**config.mk**
```make
export PLATFORM = asap7
export DESIGN_NAME = ntcrack_host_link
export DESIGN_NICKNAME = d
export VERILOG_FILES = /design/src/rtl/ntcrack_host_link.sv
export SDC_FILE = /design/constraint.sdc
export NUM_CORES = 1
export LEC_CHECK = 0
export BUFFER_PORTS_ARGS = -buffer_cell BUFx2_ASAP7_75t_R
export CAP_MARGIN = 20
export CORE_ASPECT_RATIO = 1.1
export CORE_MARGIN = 1
export CORE_UTILIZATION = 61
export CORNER = TC
export DETAILED_ROUTE_END_ITERATION = 12
export PLACE_DENSITY = 0.9
export SLEW_MARGIN = 0
export SYNTH_ARGS = -nofsm -noshare
export SYNTH_HDL_FRONTEND = slang
export SYNTH_SLANG_ARGS = --single-unit
export TNS_END_PERCENT = 30
```
**constraint.sdc**
```tcl
# times in ps, capacitances in fF
create_clock -name clk -period 465 [get_ports clk]
set_input_delay 93 -clock clk [delete_from_list [all_inputs] [get_ports clk]]
set_output_delay 93 -clock clk [all_outputs]
set_load 10 [all_outputs]
```
**src/rtl/ntcrack_host_link.sv**
```systemverilog
// Host-side controller for the cracker core's byte-serial port: serialises
// 128-bit target hashes into strobed bytes and reassembles 20-byte passwords.
module ntcrack_host_link #(
  parameter int unsigned STROBE_GAP  = 3,
  parameter int unsigned HASH_SETTLE = 32,
  parameter int unsigned CNT_W       = 16
) (
  input  logic             clk,
  input  logic             rst_n,
  input  logic [127:0]     hash_in,
  input  logic             hash_valid,
  output logic             hash_ready,
  input  logic             start,
  output logic [7:0]       new_hash_byte,
  output logic             store_hash_byte,
  output logic             go,
  input  logic             match_found,
  input  logic [7:0]       password_byte,
  output logic [159:0]     pw_chars,
  output logic             pw_valid,
  input  logic             pw_ready,
  output logic [4:0]       hash_count,
  output logic [CNT_W-1:0] match_count,
  output logic             cracking
);

  localparam int unsigned TMAX     = (HASH_SETTLE > STROBE_GAP) ? HASH_SETTLE : STROBE_GAP;
  localparam int unsigned TW       = $clog2(TMAX + 1);
  localparam int unsigned PW_BYTES = 20;

  typedef enum logic [3:0] {
    S_IDLE,
    S_STROBE,
    S_GAP,
    S_SETTLE,
    S_GO,
    S_LISTEN,
    S_CAPTURE,
    S_ACK,
    S_DROP,
    S_REPORT
  } state_t;

  state_t state, state_next;

  logic [TW-1:0]  timer;
  logic [3:0]     byte_idx;
  logic [4:0]     pw_idx;
  logic [127:0]   hash_sh;
  logic [7:0]     byte_q;
  logic [159:0]   pw_sh;
  logic           gap_done;
  logic           settle_done;
  logic           last_byte;
  logic           last_pw;
  logic           accept;
  logic           crack_req;

  assign gap_done    = (timer == TW'(STROBE_GAP - 1));
  assign settle_done = (timer == TW'(HASH_SETTLE - 1));
  assign last_byte   = (byte_idx == 4'd15);
  assign last_pw     = (pw_idx == 5'(PW_BYTES - 1));
  assign accept      = hash_valid && hash_ready;
  assign crack_req   = start && (hash_count != '0) && !cracking;
  assign pw_chars    = pw_sh;

  always_ff @(posedge clk or negedge rst_n) begin
    if (!rst_n) begin
      state <= S_IDLE;
    end else begin
      state <= state_next;
    end
  end

  always_comb begin
    state_next = state;
    case (state)
      S_IDLE: begin
        if (accept) begin
          state_next = S_STROBE;
        end else if (crack_req) begin
          state_next = S_GO;
        end
      end
      S_STROBE:  state_next = last_byte ? S_SETTLE : S_GAP;
      S_GAP:     if (gap_done) state_next = S_STROBE;
      S_SETTLE:  if (settle_done) state_next = S_IDLE;
      S_GO:      state_next = S_LISTEN;
      S_LISTEN:  if (match_found) state_next = S_CAPTURE;
      S_CAPTURE: state_next = last_pw ? S_REPORT : S_ACK;
      S_ACK:     state_next = S_DROP;
      S_DROP:    if (!match_found) state_next = S_LISTEN;
      S_REPORT:  if (pw_ready) state_next = S_ACK;
      default:   state_next = S_IDLE;
    endcase
  end

  always_comb begin
    store_hash_byte = (state == S_STROBE);
    go              = (state == S_GO) || (state == S_ACK);
    new_hash_byte   = (state == S_STROBE) ? hash_sh[127:120] : byte_q;
  end

  // hash_ready is registered from the next state so it reads 0 while in reset.
  always_ff @(posedge clk or negedge rst_n) begin
    if (!rst_n) begin
      hash_ready  <= 1'b0;
      timer       <= '0;
      byte_idx    <= '0;
      pw_idx      <= '0;
      hash_sh     <= '0;
      byte_q      <= '0;
      pw_sh       <= '0;
      pw_valid    <= 1'b0;
      hash_count  <= '0;
      match_count <= '0;
      cracking    <= 1'b0;
    end else begin
      hash_ready <= (state_next == S_IDLE) && !cracking;
      timer      <= ((state == S_GAP || state == S_SETTLE) && state_next == state)
                    ? timer + 1'b1 : '0;
      case (state)
        S_IDLE: begin
          if (accept) begin
            hash_sh  <= hash_in;
            byte_idx <= '0;
          end
        end
        S_STROBE: begin
          byte_q   <= hash_sh[127:120];
          hash_sh  <= {hash_sh[119:0], 8'h00};
          byte_idx <= byte_idx + 1'b1;
        end
        S_SETTLE: begin
          if (settle_done && hash_count != 5'd31) begin
            hash_count <= hash_count + 1'b1;
          end
        end
        S_GO: cracking <= 1'b1;
        S_CAPTURE: begin
          pw_sh <= {pw_sh[151:0], password_byte};
          if (last_pw) begin
            pw_valid <= 1'b1;
          end
        end
        // The deferred 20th ack passes through here too; it wraps the slot index.
        S_ACK: pw_idx <= last_pw ? '0 : pw_idx + 1'b1;
        S_REPORT: begin
          if (pw_ready) begin
            pw_valid <= 1'b0;
            if (match_count != '1) begin
              match_count <= match_count + 1'b1;
            end
          end
        end
        default: ;
      endcase
    end
  end

  a_go_store_excl: assert property (@(posedge clk) disable iff (!rst_n)
    !(go && store_hash_byte));
  a_go_single: assert property (@(posedge clk) disable iff (!rst_n)
    !(go && $past(go)));

endmodule

```
==> summary.txt, run 1 <==
Outcome
  – Status: finished, violations left
  – Failing checks: max-slew violations

Logic synthesis
  – Mapped Cells: 1,492
  – Avg Synthesized Cell Area: 0.155 sq um
  – Register area share after synthesis: 55.4%
  – Netlist area before placement: 232 sq um
  – Cell variety after synth: 31
  – #FFs+latches synth: between 300 and 400
  – Yosys Warn Count: 1

Global route
  – GRT overflow: 0
  – Largest net degree at the start of global routing: around 130
  – Vias in the first global route: 15,200
  – Tot GR Track Use: 12.6%
  – First-pass GRT wire length: 7720 um

Worst setup path
  – Slowest CP cell: DFFASRHQNx1
  – Largest stage delay, worst path: 61 ps
  – CP Launch Type: flip-flop
  – Critical Path Fanout Max: 68
  – Worst Setup End Kind: output pin
  – R2r worst-path depth: 6
  – FF-to-FF setup slack: 29 ps
  – Crit path cell chain: INVx1 -> OR3x1 -> BUFx8 -> AOI21x1 -> BUFx3
  – CP top delay family: buffers and inverters
  – Critical path data required time: roughly 370 ps
  – Crit path arrival time: 364 ps
  – FF-to-FF End: hash_sh[81]
  – Worst path buffer plus inverter count: 3
  – CP Class: reg2out
  – Worst r2r src: state[3]

Timing
  – Post-route minimum period: 457 ps
  – Worst slew margin: -18.7%
  – RSZ-0062 raised after global routing: false
  – TNS Setup: 0 ps
  – Transition time of the tightest slew-check pin: 380 ps
  – Final setup vio count: 0
  – Hold Vio Cnt, Final: 0
  – Pins Over Slew Limit: 83
  – Achievable frequency: 2190 MHz
  – Final period util: 98.2%
  – Clock skew: around 9 ps

Finish
  – Share of cells above drive strength 1: 35.2%
  – Commonest non-fill, non-tap cells in the layout: BUFx2, DFFASRHQNx1, TIEHIx1, NAND2x1, INVx1
  – Most common cell after layout, fill and taps aside: BUFx2
  – Area delta synth->final: 21.6%
  – Antenna Cells: 0
  – Fillers: approximately 1,700
  – Nets@finish: 2,279

Place
  – IO buf count: 335
  – Placer Congestion: 0.586
  – Hpwl dp: 3590 um

Floorplan
  – Row count: 75
  – Die Footprint: 462 sq um
  – I/O pin count: 336
  – Die Wd: 20.6 um
  – Starting density of the core: around 62%
  – Die height: ~22 um
  – Placeable Area: 375 sq um

Clocking
  – CTS root buf: BUFx4
  – Clock-pin slew on the worst setup and hold paths: 15 ps
  – Post-CTS Setup Repair Bufs: 0
  – Skew-Pair Late Insertion Delay: 98 ps
  – TritonCTS Sinks: 339
  – H-tree depth: 2
  – TritonCTS Buffers: 40
  – CTS tree: built
  – Longest Clk Path Bufs: 3

Power and ir drop
  – VDD IR max: 3920 uV
  – Final Power: 0.00246 W
  – Cell Pwr Density: 8730 nW/um^2
  – Static Leak: 222 nW

Detailed routing
  – Drt total wl: 4890 um
  – Wirelength per Cell: 2.11 um
  – DRC: 0
  – Vias/cell: between 7 and 8
  – Initial drt markers: between 400 and 500
  – Drt first pass iters: 5
  – Post-route ant nets: 0
  – Vias: 16,300

Hold path
  – Worst Hold Class: in2reg
  – Worst Hold End: hash_sh[0]
  – Startpoint of the worst hold path: hash_in[0]
  – Hold-critical path depth: 2

Job
  – Maxcap violations: 0
-- registers in the layout (all words and copies together) (netlist names) --
register and count:
hash_ready 1, cracking 1, pw_idx 5, hash_count 5, timer 6, byte_q 8
pw_valid 1, pw_chars 160, match_count 16, state 4, byte_idx 4, hash_sh 128
-- repair_timing --
item                       4_1_cts  5_1_grt
resized for setup                0        7
hold endpoints to repair         0        5
hold buffers                     0        1
setup endpoints to repair        0        8
-- cells in the mapped netlist --
library cell,instances,area [sq um]
AOI22x1,1,0.146
AND4x1,4,0.408
NAND2x1,281,24.6
BUFx3,2,0.175
AND2x2,21,1.84
OR4x1,12,1.22
TIEHIx1,1,0.0437
OR4x2,1,0.117
XNOR2x2,12,1.92
AO22x1,8,1.05
OA211x2,122,14.2
NOR2x1,12,1.05
OAI22x1,3,0.437
BUFx2,95,6.93
OR3x1,11,0.962
NAND3x1,1,0.160
XNOR2x1,2,0.350
NOR3x1,3,0.481
DFFASRHQNx1,339,129
INVx1,210,9.19
OR2x2,4,0.350
AND3x1,11,0.962
AND5x1,5,0.583
AOI21x1,131,15.3
AO21x1,15,1.31
XOR2x2,4,0.642
OAI21x1,4,0.467
OR5x1,6,0.700
AOI211x1,4,0.700
OA21x2,166,16.9
OA22x2,1,0.146
-- cell type report --
type / count / area (sq um) / share of cell area [%]
flip-flops and latches: 339 / 129 / 45.6
multi-input cells: 845 / 87.0 / 30.9
repair buffers: 362 / 28.3 / 10.0
tie cells: 339 / 14.8 / 5.26
clock buffers: 66 / 9.67 / 3.43
inverters: 210 / 9.20 / 3.26
well taps: 150 / 4.37 / 1.55
-- cells by family (layout without fill, tap and decap cells) --
logic type	count (synthesis)	count (layout)	share of synthesized area, %
XOR/XNOR	18	18	1.26
AO/OA/AOI/OAI	455	455	21.9
buffers and inverters	307	638	7.02
flip-flops	339	339	55.4
AND/OR/NAND/NOR	372	372	14.4
other	1	339	0.0189
-- per-layer routing --
| metal | global-route usage [%] | routed length, um | up-vias |
|---|---|---|---|
| M7 | 0 | 0 | - |
| M4 | 4.91 | 762 | 193 |
| M3 | 25.8 | 2460 | 1343 |
| M5 | 2.88 | 168 | 2 |
| M1 | - | - | 5824 |
| M6 | 0.160 | 6 | 0 |
| M2 | 28.3 | 1490 | 8943 |
-- worst reg2reg max path, stage delays in order, from the launching register on --
cell and delay, ps:
DFFASRHQNx1 61, INVx1 26, OR3x1 43, BUFx8 44, BUFx10 105, OA211x2 113, AOI21x1 14
-- worst max-delay path by stage --
stage,start,to,slack (ps),depth (start not counted)
3_3_place_gp,state[2],hash_sh[81],108,7
4_1_cts,state[3],new_hash_byte[1],5,6
5_1_grt,state[3],new_hash_byte[7],0.6,5
3_5_place_dp,state[3],hash_sh[81],96,7
2_1_floorplan,state[3],new_hash_byte[0],45,8
6_report,state[3],new_hash_byte[7],8,5
-- stage by stage --
step / hold WS, ps / setup WS (ps) / utilization (%) / instance area [sq um] / cells
global route: 7.10 / 0.616 / 75.2 / 282 / 2311
detailed placement: 55.8 / 95.8 / 72.5 / 272 / 2244
CTS: 7.71 / 5.37 / 75.1 / 282 / 2310
floorplan: 55.1 / 45.1 / - / 247 / 1830
finish: 17.5 / 8.49 / 75.2 / 282 / 2311
global placement: 54.9 / 108 / 72.5 / 272 / 2244
-- power breakdown --
part | switching (W) | total [W] | leakage [nW] | internal [W]
logic | 0.000424 | 0.000718 | 155 | 0.000294
registers | 0.000144 | 0.00107 | 54.9 | 0.000922
clock network | 0.000292 | 0.000676 | 12.7 | 0.000385
total | 0.000860 | 0.00246 | 222 | 0.00160
(Power assumes the default switching activity.)
==> run 2: changes to the inputs <==
- PLACE_DENSITY: 0.9 -> 0.88
==> summary.txt, run 2 (synthesis results as in run 1) <==
Outcome
  – Status: completed

Place
  – IO buf count: 335
  – Placed Cells: 2,245
  – DP Area: approximately 270 sq um
  – Worst slack at placement: 94.3 ps
  – Hpwl dp: 3610 um
  – Placer Congestion: roughly 0.58

Timing
  – Final period util: 97.5%
  – Pins Over Slew Limit: 0
  – Setup slack after layout: around 11 ps
  – Final setup vio count: 0
  – Clock skew: 8.04 ps
  – RSZ-0062 raised after global routing: false
  – Post-route minimum period: 454 ps
  – Transition time of the tightest slew-check pin: 212 ps
  – Hold_ws: 15.3 ps
  – Achievable frequency: 2200 MHz
  – Hold Vio Cnt, Final: 0
  – TNS Setup: 0 ps
  – Worst slew margin: 33.9%

Job
  – Maxcap violations: 0

Clocking
  – Clock-pin slew on the worst setup and hold paths: 17 ps
  – CTS tree: built
  – Skew-Pair Late Insertion Delay: 99 ps
  – CTS root buf: BUFx4
  – TritonCTS Sinks: roughly 340
  – H-tree depth: 2
  – Post-CTS Setup Repair Bufs: 0
  – Longest Clk Path Bufs: 3
  – TritonCTS Buffers: 39

Global route
  – Tot GR Track Use: 12.6%
  – GRT overflow: 0
  – Vias in the first global route: 15,000
  – Largest net degree at the start of global routing: 124
  – First-pass GRT wire length: 7690 um

Detailed routing
  – Post-route ant nets: 0
  – DR WL M3: 2450 um
  – Drt total wl: between 4000 and 5000 um
  – DRC: 0
  – Vias/cell: 7.06
  – DRT M2 WL: 1590 um
  – Vias: 16,400
  – Wirelength per Cell: 2.14 um
  – Routed M4 length: 743 um
  – Drt first pass iters: 4
  – Top layer in use: M5
  – Initial drt markers: ~570

Finish
  – Fillers: around 1,800
  – Nets@finish: 2,280
  – Non-Filler Instances: between 2,000 and 2,500
  – Post-Layout Inst Area: 282 sq um
  – Area delta synth->final: 21.6%
  – Antenna Cells: 0
  – Share of cells above drive strength 1: 35.4%
  – Most common cell after layout, fill and taps aside: BUFx2
  – Commonest non-fill, non-tap cells in the layout: BUFx2, DFFASRHQNx1, TIEHIx1, NAND2x1, INVx1
  – Max FFs per register: 160

Floorplan
  – Die height: 22.4 um
  – I/O pin count: between 300 and 400
  – Starting density of the core: 61.8%
  – Placeable Area: 375 sq um
  – Die Footprint: ~460 sq um
  – Row count: 75
  – Die Wd: 20.6 um

Worst setup path
  – Worst Setup End Kind: output pin
  – Critical Path Fanout Max: 43
  – Crit path arrival time: ~360 ps
  – Critical path data required time: 372 ps
  – CP Launch Type: flip-flop
  – CP Class: reg2out

Power and ir drop
  – Cell Pwr Density: 8710 nW/um^2
  – Static Leak: 222 nW
  – VDD IR max: 3300 uV

Hold path
  – Worst Hold Class: in2reg
## run 2: layer usage
layer	vias up	track usage, %
M3	1350	25.3
M7	-	0
M1	5830	-
M2	8977	30.0
M4	196	4.00
M6	0	0
M5	0	3.06
## run 2: critical path, stage by stage, from the launching register on
cell         delay (ps)
DFFASRHQNx1          60
BUFx6f               28
OR3x2                52
BUFx24               37
AOI21x1              27
BUFx3                36
## run 2: repair_timing
action	in CTS	in global routing
pin swaps	0	3
endpoints found under the setup margin	6	8
cloned	0	1
endpoints found under the hold margin	0	1
hold buffers	0	1
gates resized for setup	1	12
## run 2: metrics by stage
step	util, %	power (W)
6_report	75.2	0.00245
5_1_grt	75.2	0.00253
4_1_cts	75.0	0.00244
3_5_place_dp	72.4	0.00178
3_3_place_gp	72.4	0.00176
2_1_floorplan	-	0.00166
## run 2: final timing paths
check                            from  slack [ps]               end  depth (start not counted)
max in group asynchronous       rst_n         296   match_count[15]                          3
max                          state[0]          11  new_hash_byte[3]                          5
min reg2reg                 byte_q[0]          55         byte_q[0]                          1
min                        hash_in[7]          15        hash_sh[7]                          2
max reg2reg                  state[0]          55       hash_sh[31]                          6
min in group asynchronous       rst_n          24     pw_chars[157]                          2
## run 2: final cells by class
cell class                 count  area [sq um]  area share (%)
tap                          150          4.37            1.55
clock inverter                 4         0.335           0.119
clock buffer                  65          9.23            3.27
sequential                   339           129            45.6
multi-input combinational    845          87.1            30.9
tie                          339          14.8            5.26
timing repair buffer         364          28.4            10.1
inverter                     210          9.21            3.27
## run 2: power by group
group,internal [W],total (W),switching [W]
Clock,0.000368,0.000667,0.000299
Sequential,0.000922,0.00107,0.000145
Combinational,0.000291,0.000721,0.000430
Total,0.00158,0.00245,0.000874
